--- config.mk ---
export PLATFORM = asap7
export DESIGN_NAME = ssd1331_cmd_sequencer
export DESIGN_NICKNAME = d
export VERILOG_FILES = /design/src/rtl/ssd1331_cmd_sequencer_pkg.sv /design/src/rtl/ssd1331_init_rom.sv /design/src/rtl/ssd1331_cmd_sequencer.sv
export SDC_FILE = /design/constraint.sdc
export NUM_CORES = 1
export LEC_CHECK = 0
export BUFFER_PORTS_ARGS = -buffer_cell BUFx2_ASAP7_75t_R
export CORE_MARGIN = 2
export CORE_UTILIZATION = 50
export CORNER = TC
export DETAILED_ROUTE_END_ITERATION = 7
export GPL_TIMING_DRIVEN = 1
export PLACE_DENSITY_LB_ADDON = 0.08
export SYNTH_ARGS = -nofsm -noshare
export SYNTH_HDL_FRONTEND = slang
export SYNTH_SLANG_ARGS = --single-unit
--- constraint.sdc ---
# times in ps, capacitances in fF
create_clock -name i_SCK -period 360 [get_ports i_SCK]
set_clock_uncertainty 20 [all_clocks]
set_input_delay 36 -clock i_SCK [delete_from_list [all_inputs] [get_ports i_SCK]]
set_output_delay 36 -clock i_SCK [all_outputs]
set_load 10 [all_outputs]
--- src/rtl/ssd1331_cmd_sequencer_pkg.sv ---
// Shared encodings for the SSD1331 command sequencer: opcodes, panel command bytes, FSM states.
package ssd1331_cmd_sequencer_pkg;

   localparam logic [1:0] OP_PIXEL = 2'd0;
   localparam logic [1:0] OP_CLEAR = 2'd1;
   localparam logic [1:0] OP_RECT  = 2'd2;

   localparam logic [7:0] CMD_DISP_OFF  = 8'hAE;
   localparam logic [7:0] CMD_DISP_ON   = 8'hAF;
   localparam logic [7:0] CMD_COL_ADDR  = 8'h15;
   localparam logic [7:0] CMD_ROW_ADDR  = 8'h75;
   localparam logic [7:0] CMD_DRAW_RECT = 8'h22;
   localparam logic [7:0] CMD_CLEAR     = 8'h25;
   localparam logic [7:0] CMD_FILL      = 8'h26;

   localparam int         INIT_LEN = 39;
   localparam logic [6:0] X_MAX    = 7'd95;

   typedef enum logic [3:0] {
      ST_PWR_UP, ST_RST_LO, ST_RST_HI, ST_INIT, ST_VCC_WAIT, ST_DISP_ON,
      ST_IDLE, ST_LOAD, ST_SEND, ST_WAIT_TX, ST_GAP, ST_ACCEL_WAIT
   } state_t;

   // Which byte source the shared WAIT_TX/GAP path is currently serving.
   typedef enum logic [1:0] {PH_NONE, PH_INIT, PH_DISP, PH_REQ} phase_t;

endpackage

--- src/rtl/ssd1331_init_rom.sv ---
// SSD1331 power-up command table, indexed 0..38; combinational lookup.
module ssd1331_init_rom
   import ssd1331_cmd_sequencer_pkg::*;
(
   input  logic [5:0] idx,
   output logic [7:0] data
);

   always_comb begin
      data = 8'h00;
      case (idx)
         6'd0:  data = CMD_DISP_OFF;
         6'd1:  data = 8'hA0;  6'd2:  data = 8'h72;
         6'd3:  data = 8'hA1;  6'd4:  data = 8'h00;
         6'd5:  data = 8'hA2;  6'd6:  data = 8'h00;
         6'd7:  data = 8'hA4;
         6'd8:  data = 8'hA8;  6'd9:  data = 8'h3F;
         6'd10: data = 8'hAD;  6'd11: data = 8'h8E;
         6'd12: data = 8'hB0;  6'd13: data = 8'h0B;
         6'd14: data = 8'hB1;  6'd15: data = 8'h31;
         6'd16: data = 8'hB3;  6'd17: data = 8'hF0;
         6'd18: data = 8'h8A;  6'd19: data = 8'h64;
         6'd20: data = 8'h8B;  6'd21: data = 8'h78;
         6'd22: data = 8'h8C;  6'd23: data = 8'h64;
         6'd24: data = 8'hBB;  6'd25: data = 8'h3A;
         6'd26: data = 8'hBE;  6'd27: data = 8'h3E;
         6'd28: data = 8'h87;  6'd29: data = 8'h06;
         6'd30: data = 8'h81;  6'd31: data = 8'h91;
         6'd32: data = 8'h82;  6'd33: data = 8'h50;
         6'd34: data = 8'h83;  6'd35: data = 8'h7D;
         6'd36: data = 8'h2E;
         6'd37: data = CMD_FILL; 6'd38: data = 8'h01;
         default: data = 8'h00;
      endcase
   end

endmodule

--- src/rtl/ssd1331_cmd_sequencer.sv ---
// SSD1331 power-up sequencer and draw-request byte issuer for an 8-bit SPI shifter.
// Define SSD1331_RECT_EN to build the hardware-accelerated rectangle operation.
//
// state       | meaning
// PWR_UP      | PMODEN on, settle RST_CYCLES
// RST_LO      | RES_N low for RST_CYCLES
// RST_HI      | RES_N high, wait RST_CYCLES
// INIT        | start one init ROM byte
// VCC_WAIT    | VCCEN on, wait VCC_DELAY_CYCLES
// DISP_ON     | start display-on byte
// IDLE        | ready for a request
// LOAD        | validate latched request, build byte list
// SEND        | start one request byte
// WAIT_TX     | wait for shifter FINAL_TX
// GAP         | one idle cycle, pick next byte source
// ACCEL_WAIT  | let the panel finish a clear/rect
module ssd1331_cmd_sequencer
   import ssd1331_cmd_sequencer_pkg::*;
#(
   parameter int RST_CYCLES        = 30,
   parameter int VCC_DELAY_CYCLES  = 1000000,
   parameter int ACCEL_WAIT_CYCLES = 4000
) (
   input  logic        i_SCK,
   input  logic        i_RST_N,
   input  logic        i_REQ_VALID,
   output logic        o_REQ_READY,
   input  logic [1:0]  i_REQ_OP,
   input  logic [6:0]  i_REQ_X0,
   input  logic [6:0]  i_REQ_X1,
   input  logic [5:0]  i_REQ_Y0,
   input  logic [5:0]  i_REQ_Y1,
   input  logic [15:0] i_REQ_COLOR,
   output logic        o_REQ_ERR,
   output logic        o_INIT_DONE,
   output logic [7:0]  o_SPI_DATA,
   output logic        o_SPI_DC,
   output logic        o_SPI_START,
   input  logic        i_SPI_FINAL_TX,
   output logic        o_OLED_RES_N,
   output logic        o_OLED_VCCEN,
   output logic        o_OLED_PMODEN
);

   localparam int MAX_A   = (RST_CYCLES > VCC_DELAY_CYCLES) ? RST_CYCLES : VCC_DELAY_CYCLES;
   localparam int MAX_DLY = (MAX_A > ACCEL_WAIT_CYCLES) ? MAX_A : ACCEL_WAIT_CYCLES;
   localparam int WAIT_W  = (MAX_DLY > 2) ? $clog2(MAX_DLY) : 1;
   localparam logic [WAIT_W-1:0] RST_LD   = WAIT_W'(RST_CYCLES - 1);
   localparam logic [WAIT_W-1:0] VCC_LD   = WAIT_W'(VCC_DELAY_CYCLES - 1);
   localparam logic [WAIT_W-1:0] ACCEL_LD = WAIT_W'(ACCEL_WAIT_CYCLES - 1);

   state_t            state, nxt_state;
   phase_t            phase, nxt_phase;
   logic [WAIT_W-1:0] wait_cnt, nxt_wait;
   logic [5:0]        rom_idx, nxt_rom_idx;
   logic [3:0]        idx, nxt_idx, last;
   logic              accel, vccen, nxt_vccen, pmoden, init_done, nxt_init_done;
   logic [7:0]        rom_byte;

   logic [1:0]  req_op;
   logic [6:0]  req_x0, req_x1;
   logic [5:0]  req_y0, req_y1;
   logic [15:0] req_color;

   logic [8:0]  blist [13];
   logic [8:0]  blist_new [13];
   logic [3:0]  blast;
   logic        baccel, bad;

   ssd1331_init_rom u_rom (.idx(rom_idx), .data(rom_byte));

   // Byte list for the latched request; entries are {DC, byte}.
   always_comb begin
      for (int i = 0; i < 13; i++) blist_new[i] = 9'h000;
      blast  = 4'd0;
      baccel = 1'b0;
      bad    = 1'b0;
      case (req_op)
         OP_PIXEL: begin
            bad          = req_x0 > X_MAX;
            blast        = 4'd7;
            blist_new[0] = {1'b0, CMD_COL_ADDR};
            blist_new[1] = {2'b00, req_x0};
            blist_new[2] = {2'b00, req_x0};
            blist_new[3] = {1'b0, CMD_ROW_ADDR};
            blist_new[4] = {3'b000, req_y0};
            blist_new[5] = {3'b000, req_y0};
            blist_new[6] = {1'b1, req_color[15:8]};
            blist_new[7] = {1'b1, req_color[7:0]};
         end
         OP_CLEAR: begin
            blast        = 4'd4;
            baccel       = 1'b1;
            blist_new[0] = {1'b0, CMD_CLEAR};
            blist_new[3] = 9'h05F;
            blist_new[4] = 9'h03F;
         end
`ifdef SSD1331_RECT_EN
         OP_RECT: begin
            bad          = (req_x0 > X_MAX) || (req_x1 > X_MAX) ||
                           (req_x0 > req_x1) || (req_y0 > req_y1);
            blast        = 4'd10;
            baccel       = 1'b1;
            blist_new[0] = {1'b0, CMD_DRAW_RECT};
            blist_new[1] = {2'b00, req_x0};
            blist_new[2] = {3'b000, req_y0};
            blist_new[3] = {2'b00, req_x1};
            blist_new[4] = {3'b000, req_y1};
            for (int k = 0; k < 2; k++) begin
               blist_new[5+3*k] = {3'b000, req_color[15:11], 1'b0};
               blist_new[6+3*k] = {3'b000, req_color[10:5]};
               blist_new[7+3*k] = {3'b000, req_color[4:0], 1'b0};
            end
         end
`endif
         default: bad = 1'b1;
      endcase
   end

`ifndef SSD1331_RECT_EN
   logic rect_unused;
   assign rect_unused = ^{req_x1, req_y1};
`endif

   always_comb begin
      nxt_state     = state;
      nxt_phase     = phase;
      nxt_wait      = wait_cnt;
      nxt_rom_idx   = rom_idx;
      nxt_idx       = idx;
      nxt_vccen     = vccen;
      nxt_init_done = init_done;
      case (state)
         ST_PWR_UP, ST_RST_LO: begin
            if (wait_cnt == '0) begin
               nxt_state = (state == ST_PWR_UP) ? ST_RST_LO : ST_RST_HI;
               nxt_wait  = RST_LD;
            end else nxt_wait = wait_cnt - WAIT_W'(1);
         end
         ST_RST_HI: begin
            if (wait_cnt == '0) begin
               nxt_state   = ST_INIT;
               nxt_phase   = PH_INIT;
               nxt_rom_idx = 6'd0;
            end else nxt_wait = wait_cnt - WAIT_W'(1);
         end
         ST_INIT, ST_DISP_ON, ST_SEND: nxt_state = ST_WAIT_TX;
         ST_WAIT_TX: begin
            if (i_SPI_FINAL_TX) begin
               nxt_state = ST_GAP;
               if (phase == PH_DISP) nxt_init_done = 1'b1;
            end
         end
         ST_GAP: begin
            case (phase)
               PH_INIT: begin
                  if (rom_idx == 6'(INIT_LEN - 1)) begin
                     nxt_state = ST_VCC_WAIT;
                     nxt_wait  = VCC_LD;
                     nxt_vccen = 1'b1;
                  end else begin
                     nxt_state   = ST_INIT;
                     nxt_rom_idx = rom_idx + 6'd1;
                  end
               end
               PH_DISP: nxt_state = ST_IDLE;
               default: begin
                  if (idx == last) begin
                     nxt_state = accel ? ST_ACCEL_WAIT : ST_IDLE;
                     nxt_wait  = ACCEL_LD;
                  end else begin
                     nxt_state = ST_SEND;
                     nxt_idx   = idx + 4'd1;
                  end
               end
            endcase
         end
         ST_VCC_WAIT: begin
            if (wait_cnt == '0) begin
               nxt_state = ST_DISP_ON;
               nxt_phase = PH_DISP;
            end else nxt_wait = wait_cnt - WAIT_W'(1);
         end
         ST_IDLE: if (i_REQ_VALID) nxt_state = ST_LOAD;
         ST_LOAD: begin
            if (bad) nxt_state = ST_IDLE;
            else begin
               nxt_state = ST_SEND;
               nxt_phase = PH_REQ;
               nxt_idx   = 4'd0;
            end
         end
         ST_ACCEL_WAIT: begin
            if (wait_cnt == '0) nxt_state = ST_IDLE;
            else nxt_wait = wait_cnt - WAIT_W'(1);
         end
         default: nxt_state = ST_PWR_UP;
      endcase
   end

   always_ff @(posedge i_SCK or negedge i_RST_N) begin
      if (!i_RST_N) begin
         state     <= ST_PWR_UP;
         phase     <= PH_NONE;
         wait_cnt  <= RST_LD;
         rom_idx   <= 6'd0;
         idx       <= 4'd0;
         vccen     <= 1'b0;
         pmoden    <= 1'b0;
         init_done <= 1'b0;
      end else begin
         state     <= nxt_state;
         phase     <= nxt_phase;
         wait_cnt  <= nxt_wait;
         rom_idx   <= nxt_rom_idx;
         idx       <= nxt_idx;
         vccen     <= nxt_vccen;
         pmoden    <= 1'b1;
         init_done <= nxt_init_done;
      end
   end

   always_ff @(posedge i_SCK or negedge i_RST_N) begin
      if (!i_RST_N) begin
         req_op    <= 2'd0;
         req_x0    <= 7'd0;
         req_x1    <= 7'd0;
         req_y0    <= 6'd0;
         req_y1    <= 6'd0;
         req_color <= 16'h0000;
         last      <= 4'd0;
         accel     <= 1'b0;
         for (int i = 0; i < 13; i++) blist[i] <= 9'h000;
      end else begin
         if (state == ST_IDLE && i_REQ_VALID) begin
            req_op    <= i_REQ_OP;
            req_x0    <= i_REQ_X0;
            req_x1    <= i_REQ_X1;
            req_y0    <= i_REQ_Y0;
            req_y1    <= i_REQ_Y1;
            req_color <= i_REQ_COLOR;
         end
         if (state == ST_LOAD && !bad) begin
            last  <= blast;
            accel <= baccel;
            for (int i = 0; i < 13; i++) blist[i] <= blist_new[i];
         end
      end
   end

   always_comb begin
      o_SPI_DATA = 8'h00;
      o_SPI_DC   = 1'b0;
      case (phase)
         PH_INIT: o_SPI_DATA = rom_byte;
         PH_DISP: o_SPI_DATA = CMD_DISP_ON;
         PH_REQ:  {o_SPI_DC, o_SPI_DATA} = blist[idx];
         default: o_SPI_DATA = 8'h00;
      endcase
   end

   assign o_REQ_READY   = (state == ST_IDLE);
   assign o_REQ_ERR     = (state == ST_LOAD) && bad;
   assign o_SPI_START   = (state == ST_INIT) || (state == ST_DISP_ON) || (state == ST_SEND);
   assign o_INIT_DONE   = init_done;
   assign o_OLED_RES_N  = (state != ST_RST_LO);
   assign o_OLED_VCCEN  = vccen;
   assign o_OLED_PMODEN = pmoden;

endmodule
==> results.cfg, run 1 <==
[outcome]
status = finished, violations left
violations = negative setup slack

[pwr]
vdd_drop_max_mv = 4.438
switchingPower_mw = 0.8434
pwr-share-clk_pct = 9.9
power_frac_seq_pct = 29.8
p_int_mw = 1.207
power_density_nw_per_um2 = 16110
pwr-share-comb_pct = 60.3
leakage_nw = 110.3
swShare_pct = 41.12

[floorplan]
die_h_um = 17.98
die_area_um2 = 323.1
core_area_um2 = 191.1
die_x_um = 17.98
io_pins = 64
initial_core_util_pct = 51.10
num_rows = 51

[clock_tree]
clkTransAtPathRegs_ps = 36
insertion_delay_ps = 70
clock-sinks = 108
cts_tree = done
cts_max_level = 3
cts_buffers = 9
root_buffer = BUFx4
clk_path_buf_depth = 2

[layout]
design_area_um2 = 127.3
fin_nets = 1088
syn_to_final_growth_pct = 30.35
fill_cells = 1012
diodes = 0
drive_gt1_share_pct = 37.89
fin_cells = 1147

[sta]
setup_viol = 28
period_share_pct = 114.5
setup_tns_ps = -623.8
min_period_ps = 412.3
holdWs_ps = 10.08
max_freq_mhz = 2426
hold_viol = 0
slew-limit-headroom_pct = 46.22
worst_slack_ps = -52.26
worst_pin_slew_ps = 172.1
final-max-slew-violation-count = 0
rsz0062_at_grt = true

[synth]
syn_inst = 708
syn_area_per_cell_um2 = 0.1379
synth-seq-cells = 108
synth_cell_types = 43
syn-cell-area_um2 = 97.66
synth_warnings = 1
ys_seq_area_share_pct = 41.92

[job]
max-cap-violations = 0

[place]
place_congestion = 0.6032
hpwl_um = 1512
placed_cells = 981
io_buffer_count = 50
dp_slack_ps = 3.932
dpl_cell_area_um2 = 111.0

[setup_path]
path_class = flip-flop to primary output
rr_startpoint = idx[1]
crit_fanout = 6
start_kind = flip-flop
cp-startpoint = rom_idx[3]
critPathCaptureType = primary output
cp.required_ps = 304
worst_ep_arrival_time_ps = 356

[routing]
drc = 0
firstDrtPassIters = 4
antenna_left = 0
drt-total-wl_um = 2268
drtIter0Drc = 159
post_drt_wl_per_cell_um = 1.977
vias = 7985
vias_per_cell = 6.962

[global_routing]
grt_pass1_wl_um = 3600
grt.total_usage_pct = 8.320
grt_remaining_overflow = 0
grt_max_degree = 42
grt_pass1_vias = 7388

[hold_path]
hold_class = input port to flip-flop
hp-start = i_REQ_COLOR[3]
[cell usage in the layout, fill, tap and decap left out, drive strengths merged]
cell type  count
AND2          26
AND3          34
AND4          24
AND5           1
AO21          89
AO22           7
AO221          3
AO222          1
AO31           1
AO32          12
AOI21         23
AOI211         3
AOI22          1
BUF          279
CKINVDC        1
DFFASRHQN    108
INV           55
MAJ            2
NAND2         35
NAND3          1
NOR2          51
NOR3           3
OA21          27
OA211         19
OA221          1
OA33           1
OAI21         55
OAI22          3
OR2            6
OR3           51
OR4            6
TIEHI        109
XNOR2          5
XOR2           2
[final cells by class]
cell class / count / area (um2) / area share (%)
clock buffers: 10 / 1.123 / 0.8819
clock inverters: 6 / 0.8748 / 0.6872
inverters: 50 / 2.304 / 1.810
multi-input cells: 493 / 50.02 / 39.30
flip-flops and latches: 108 / 40.94 / 32.16
well taps: 102 / 2.974 / 2.337
tie cells: 109 / 4.768 / 3.745
repair buffers: 269 / 24.29 / 19.08
[critical path, stage by stage (launching register included)]
cell	delay, ps
DFFASRHQNx1	80
BUFx6f	31
BUFx3	19
XOR2x2	25
OA21x2	24
OA21x2	23
OA21x2	24
OR3x1	33
BUFx6f	26
[through the flow]
stage                     util (%)  power, mW
after floorplan                  -      1.448
after global placement       58.10      1.575
after CTS                    65.29      1.944
final                        66.61      2.051
after global routing         66.61      2.120
after detailed placement     58.10      1.590
[routing by layer]
layer	GRT usage (%)	vias to the layer above	routed length [um]
M1	-	3047	-
M2	18.17	4467	823
M3	18.32	423	1220
M4	2.010	46	178
M5	1.595	2	46
M6	0	0	0
M7	0	-	0
[state kept, by name, summed over array words and instances (netlist names), 2 cells and up]
name,flops
state,4
req_color,16
idx,4
blist,37
req_x0,7
wait_cnt,20
rom_idx,6
phase,2
req_op,2
req_y0,6
[power by group through the flow]
stage                     Combinational [mW]  Clock (mW)  Sequential, mW
after floorplan                        0.835           0           0.612
after global placement                 0.952           0           0.623
after detailed placement               0.964           0           0.625
after CTS                               1.13       0.205           0.613
after global routing                    1.28       0.215           0.621
final                                   1.24       0.202           0.612
[cells by family after synthesis]
| family | count (synthesis) | synth area share (%) |
|---|---|---|
| AO/OA/AOI/OAI | 246 | 27.23 |
| buffers and inverters | 106 | 7.196 |
| other | 1 | 0.04479 |
| XOR/XNOR | 7 | 1.150 |
| adder cells (fa/ha/maj) | 2 | 0.2687 |
| AND/OR/NAND/NOR | 238 | 22.19 |
| flip-flops | 108 | 41.92 |
[worst paths after layout]
kind	end	slack, ps	cells past startpoint
hold reg to reg	blist[57]	34	1
min in group asynchronous	blist[95]	14	5
hold / removal	req_color[3]	10	5
setup reg to reg	wait_cnt[13]	-24	11
setup / recovery	o_SPI_DATA[0]	-52	8
max in group asynchronous	blist[85]	232	5
[synthesized netlist by cell type (all sizes together)]
master     number  share of area [%]
DFFASRHQN     108                 42
AO21           89                8.0
BUF            56                4.9
OAI21          55                6.6
NOR2           51                4.6
OR3            51                4.6
INV            50                2.3
NAND2          35                3.1
AND3           34                3.0
OA21           27                2.8
AND2           26                2.4
AND4           24                2.5
AOI21          23                2.7
OA211          19                2.3
AO32           12                1.4
AO22            7               0.97
OR2             6               0.54
OR4             6               0.63
XNOR2           5               0.82
AO221           3               0.45
AOI211          3               0.54
NOR3            3               0.49
OAI22           3               0.45
MAJ             2               0.27
XOR2            2               0.33
AND5            1               0.12
AO222           1               0.18
AO31            1               0.24
AOI22           1               0.15
NAND3           1               0.16
OA221           1               0.24
OA33            1               0.15
TIEHI           1              0.045
[what timing repair did]
item                       in CTS  in global routing
resized for setup              57                 20
pin swaps                      18                  9
hold buffers                  100                  0
hold endpoints to repair       72                  0
setup buffers                  26                 20
cloned                          2                  2
setup endpoints to repair      11                 32
No activity file was read; power rests on OpenSTA's default activity.
==> run 2: changes to the inputs <==
--- a/config.mk
+++ b/config.mk
@@ -9,9 +9,11 @@
 export CORE_MARGIN = 2
 export CORE_UTILIZATION = 50
 export CORNER = TC
+export CTS_BUF_LIST = BUFx4_ASAP7_75t_R BUFx8_ASAP7_75t_R
 export DETAILED_ROUTE_END_ITERATION = 7
 export GPL_TIMING_DRIVEN = 1
 export PLACE_DENSITY_LB_ADDON = 0.08
 export SYNTH_ARGS = -nofsm -noshare
 export SYNTH_HDL_FRONTEND = slang
 export SYNTH_SLANG_ARGS = --single-unit
+export TNS_END_PERCENT = 50
==> run 2 against run 1 <==
Compared with the run above:
- the run still ends with negative setup slack unresolved
- clock power decreased by 5%
- via count is 0.20% lower
- wire length shrank 2.4%
- critical endpoint is now o_SPI_DATA[3]
- setup slack gained 8.4 ps
- fmax up 2.1%
- critical path type unchanged
==> results.cfg, run 2 (synthesis results as in run 1) <==
[outcome]
status = finished, violations left
violations = negative setup slack

[global_routing]
grt.total_usage_pct = 8.127
grt_pass1_vias = 7365
grt_max_degree = 43
use_m3_pct = 17.95
grt_busiest_layer = M3
use_m4_pct = 1.792
grt_remaining_overflow = 0
grt_util_m2_pct = 17.68
grt_pass1_wl_um = 3524

[clock_tree]
clk_path_buf_depth = 2
cts_max_level = 3
cts_tree = done
root_buffer = BUFx4
clock-sinks = 108
cts_buffers = 9
clkTransAtPathRegs_ps = 38
insertion_delay_ps = 72

[sta]
rsz0062_at_grt = true
setup_tns_ps = -409.0
worst_pin_slew_ps = 180.5
worst_slack_ps = -43.88
setup_viol = 19
max_freq_mhz = 2476
slew-limit-headroom_pct = 43.60
min_period_ps = 403.9
period_share_pct = 112.2
final-max-slew-violation-count = 0
hold_viol = 0

[setup_path]
r2r_cells = 10
critPathMostFrequentCell = BUFx6f
slowest_stage = DFFASRHQNx1
critical_path.max_stage_delay_ps = 66
worst_ep_arrival_time_ps = 348
worst-path-buf-inv = 3
cp_top_family = compound AO/OA/AOI/OAI gates
critPathCaptureType = primary output
crit_fanout = 7
rr_startpoint = idx[1]
r2r_slack_ps = -18
path_class = flip-flop to primary output
r2r_end = wait_cnt[13]
start_kind = flip-flop
cp_cell_sequence = BUFx6f, BUFx12f, NAND2x1, OA211x2, OR3x1, AO32x1, AO21x1, BUFx6f
cp.required_ps = 304

[pwr]
vdd_drop_max_mv = 4.906
power_mw = 1.983
leakage_nw = 106.5
power_density_nw_per_um2 = 15800

[layout]
syn_to_final_growth_pct = 28.55
drive_gt1_share_pct = 37.16
final_cell_mix = 138 x BUFx2, 109 x TIEHIx1, 108 x DFFASRHQNx1, 85 x AO21x1, 79 x BUFx3
largest-register = blist
reg_top3 = blist x37, wait_cnt x20, req_color x16
fin_nets = 1072
fin_cells = 1130
fill_cells = 1046
diodes = 0
layout_commonest_cell = BUFx2
design_area_um2 = 125.5
largest_reg_flops = 37

[place]
dp_slack_ps = 3.805
io_buffer_count = 50
hpwl_um = 1543
place_congestion = 0.5919
placed_cells = 976
dpl_cell_area_um2 = 110.5

[floorplan]
initial_core_util_pct = 51.10
io_pins = 64
die_h_um = 17.98
die_area_um2 = 323.1
core_area_um2 = 191.1
num_rows = 51
die_x_um = 17.98

[routing]
firstDrtPassIters = 4
drc = 0
antenna_left = 0
vias_per_cell = 7.052
drtIter0Drc = 204
drt-m2-wl_um = 799
wl_m3_um = 1188
drt-total-wl_um = 2213
vias = 7969
post_drt_wl_per_cell_um = 1.958
dr_wl_m4_um = 167

[job]
max-cap-violations = 0

[hold_path]
whs_endpoint = req_color[10]
hp-start = i_REQ_COLOR[10]
hold_depth = 5
hold_class = input port to flip-flop
-- run 2: final cells by class --
class / count / area, um2 / share of cell area [%]
Clock buffer: 9 / 0.9185 / 0.7317
Inverter: 50 / 2.377 / 1.893
Timing Repair Buffer: 253 / 22.39 / 17.84
Sequential cell: 108 / 40.94 / 32.61
Tie cell: 109 / 4.768 / 3.798
Multi-Input combinational cell: 493 / 50.08 / 39.90
Clock inverter: 6 / 1.079 / 0.8595
Tap cell: 102 / 2.974 / 2.369
-- run 2: how the worst max path moves through the flow --
stage | startpoint | to | cells after the start
6_report | idx[1] | o_SPI_DATA[3] | 8
5_1_grt | rom_idx[4] | o_SPI_DATA[2] | 9
4_1_cts | rom_idx[5] | o_SPI_DATA[1] | 7
3_5_place_dp | rom_idx[3] | o_SPI_DATA[2] | 7
3_3_place_gp | rom_idx[3] | o_SPI_DATA[2] | 7
2_1_floorplan | wait_cnt[0] | wait_cnt[8] | 11
-- run 2: worst reg2reg max path: cells and delay by family, from the launching register on --
| family | cells | stage delay, ps |
|---|---|---|
| simple gates | 4 | 129 |
| buf+inv | 3 | 76 |
| compound gates | 3 | 73 |
| flops | 1 | 66 |
-- run 2: stage by stage --
step,util [%],hold WS (ps)
after CTS,64.69,2.182
after global routing,65.69,4.068
final,65.69,7.179
after global placement,57.81,35.62
after floorplan,-,-10.67
after detailed placement,57.81,35.73
-- run 2: routing by layer --
layer  vias to the layer above  share of wire [%]
M3                         443                 54
M2                        4446                 36
M7                           -                  0
M4                          66                7.5
M6                           0                  0
M5                           0                2.6
M1                        3014                  -
-- run 2: power by group --
| group | switching, mW | leakage, nW | internal, mW | total [mW] |
|---|---|---|---|---|
| logic | 0.585 | 86.9 | 0.594 | 1.18 |
| clock network | 0.132 | 1.97 | 0.0581 | 0.191 |
| registers | 0.116 | 17.7 | 0.497 | 0.613 |
-- run 2: what timing repair did --
item                       4_1_cts  5_1_grt
cloned                           2        1
hold endpoints to repair        67        2
setup endpoints to repair       12       34
hold buffers                    99        1
gates resized for setup         62       14
setup buffers                   21       16
pin swaps                       15       11
==> run 3: changes to the inputs <==
--- a/config.mk
+++ b/config.mk
@@ -6,6 +6,7 @@
 export NUM_CORES = 1
 export LEC_CHECK = 0
 export BUFFER_PORTS_ARGS = -buffer_cell BUFx2_ASAP7_75t_R
+export CAP_MARGIN = 20
 export CORE_MARGIN = 2
 export CORE_UTILIZATION = 50
 export CORNER = TC
==> constraint.sdc (replaced) <==
# times in ps, capacitances in fF
create_clock -name i_SCK -period 350 [get_ports i_SCK]
set_clock_uncertainty 20 [all_clocks]
set_input_delay 35 -clock i_SCK [delete_from_list [all_inputs] [get_ports i_SCK]]
set_output_delay 35 -clock i_SCK [all_outputs]
set_load 10 [all_outputs]
==> run 3 against run 2 <==
Compared with the run above:
- the run still ends with negative setup slack unresolved
- design area up 1.4%
- non-clock buffer count up 17
- clock power up 10%
- wire length down 0.50%
- combinational power up 4%
- worst hold slack better by 0.32 ps
- sequential power up 3%
- register-to-register slack better by 13 ps
- sequential share of layout area down 0.46 points
- first-iteration DRC count up 5.9%
- final cell count up 1.6%
- total power up 4.5%
==> results.cfg, run 3 (synthesis results as in run 1) <==
[sta]
hold_viol = 0
setup_viol = 13
worst_pin_slew_ps = 164.6
period_share_pct = 115.4
rsz0062_at_grt = true
max_freq_mhz = 2476
final-max-slew-violation-count = 0
setup_tns_ps = -417.2
worst_slack_ps = -53.84
min_period_ps = 403.8
slew-limit-headroom_pct = 48.55

[layout]
largest-register = blist
largest_reg_flops = 37
layout_commonest_cell = BUFx2
syn_to_final_growth_pct = 30.38
fin_cells = 1148
final_cell_mix = 137 x BUFx2, 109 x TIEHIx1, 108 x DFFASRHQNx1, 99 x BUFx3, 85 x AO21x1
diodes = 0
reg_top3 = blist x37, wait_cnt x20, req_color x16
design_area_um2 = 127.3
fin_nets = 1089
drive_gt1_share_pct = 38.15
final_util_pct = 66.63

[hold_path]
hold_class = input port to flip-flop

[routing]
post_drt_wl_per_cell_um = 1.918
drtIter0Drc = 216
antenna_left = 0
firstDrtPassIters = 4
vias_per_cell = 6.903
drt-total-wl_um = 2202
drc = 0
vias = 7925

[setup_path]
rr_startpoint = idx[0]
r2r_cells = 10
path_class = flip-flop to primary output
worst_ep_arrival_time_ps = 349
start_kind = flip-flop
r2r_end = wait_cnt[13]
crit_fanout = 10
cp.required_ps = 295
cp-startpoint = idx[1]
r2r_slack_ps = -6
cp-endpoint = o_SPI_DATA[6]
critPathCaptureType = primary output

[place]
placed_cells = 993
hpwl_um = 1560
io_buffer_count = 50
dpl_cell_area_um2 = 112.3
place_congestion = 0.5987

[outcome]
violations = negative setup slack
status = finished, violations left

[clock_tree]
clkTransAtPathRegs_ps = 37
insertion_delay_ps = 71
cts_max_level = 3
clk_path_buf_depth = 2
cts_tree = done
cts_buffers = 9
root_buffer = BUFx4
clock-sinks = 108

[pwr]
power_density_nw_per_um2 = 16280
power_mw = 2.073
leakage_nw = 109.3
vdd_drop_max_mv = 6.024

[floorplan]
die_h_um = 17.98
num_rows = 51
die_x_um = 17.98
io_pins = 64
initial_core_util_pct = 51.10
core_area_um2 = 191.1
die_area_um2 = 323.1

[global_routing]
grt_max_degree = 47
grt_remaining_overflow = 0
grt_pass1_wl_um = 3541
grt_pass1_vias = 7449
grt.total_usage_pct = 8.170

[job]
max-cap-violations = 0
## run 3: cell count changes in the layout (fill, tap and decap cells not counted), sizes merged
cell	delta
BUF	+18
CKINVDC	+1
INV	-1
## run 3: layout make-up
class | count | area [um2]
inverter | 50 | 2.318
sequential | 108 | 40.94
clock buffer | 10 | 1.094
tap | 102 | 2.974
timing repair buffer | 270 | 23.81
fill | 1047 | 63.77
multi-input combinational | 493 | 50.07
clock inverter | 6 | 1.356
tie | 109 | 4.768
## run 3: worst min-delay path by stage
| stage | slack (ps) | from | end | cells after the start |
|---|---|---|---|---|
| detailed placement | 35 | i_RST_N | rom_idx[0] | 1 |
| global route | 3 | i_REQ_COLOR[11] | req_color[11] | 5 |
| CTS | 6 | i_REQ_X0[3] | req_x0[3] | 5 |
| global placement | 34 | i_RST_N | rom_idx[0] | 1 |
| finish | 7 | i_REQ_COLOR[14] | req_color[14] | 5 |
| floorplan | -12 | i_RST_N | wait_cnt[0] | 0 |
## run 3: metrics by stage
stage | hold slack (ps) | setup WS [ps]
finish | 7.496 | -53.84
global route | 3.253 | -65.39
CTS | 5.800 | -55.18
detailed placement | 34.52 | -1.541
global placement | 34.08 | 1.510
floorplan | -11.67 | -20.41
## run 3: critical path, stage by stage, from the launching register on
cell and delay, ps:
DFFASRHQNx1 68, BUFx6f 27, BUFx12f 21, NAND2x2 8, OA211x2 36, AO21x1 24
AO32x1 31, AO32x1 36, BUFx6f 25
## run 3: repair_timing
action                                  4_1_cts  5_1_grt
hold buffers                                 99        0
hold endpoints to repair                     66        0
cloned                                        0        1
endpoints found under the setup margin       12       28
resized for setup                            47        8
setup buffers                                17       23
pin swaps                                     7       11
## run 3: metal layers
layer	wire length [um]	part of all wire (%)	vias up	global-route usage [%]
M5	53	2.4	0	1.707
M4	168	7.6	48	1.828
M7	0	0	-	0
M2	777	35	4436	17.33
M3	1203	55	392	18.43
M6	0	0	0	0
M1	-	-	3049	-
## run 3: power by group
group          total, mW  switching (mW)  leakage (nW)  internal [mW]
clock network      0.211           0.141          2.33         0.0709
logic               1.23           0.600          89.3          0.632
registers          0.629           0.117          17.7          0.511
total               2.07           0.858           109           1.21
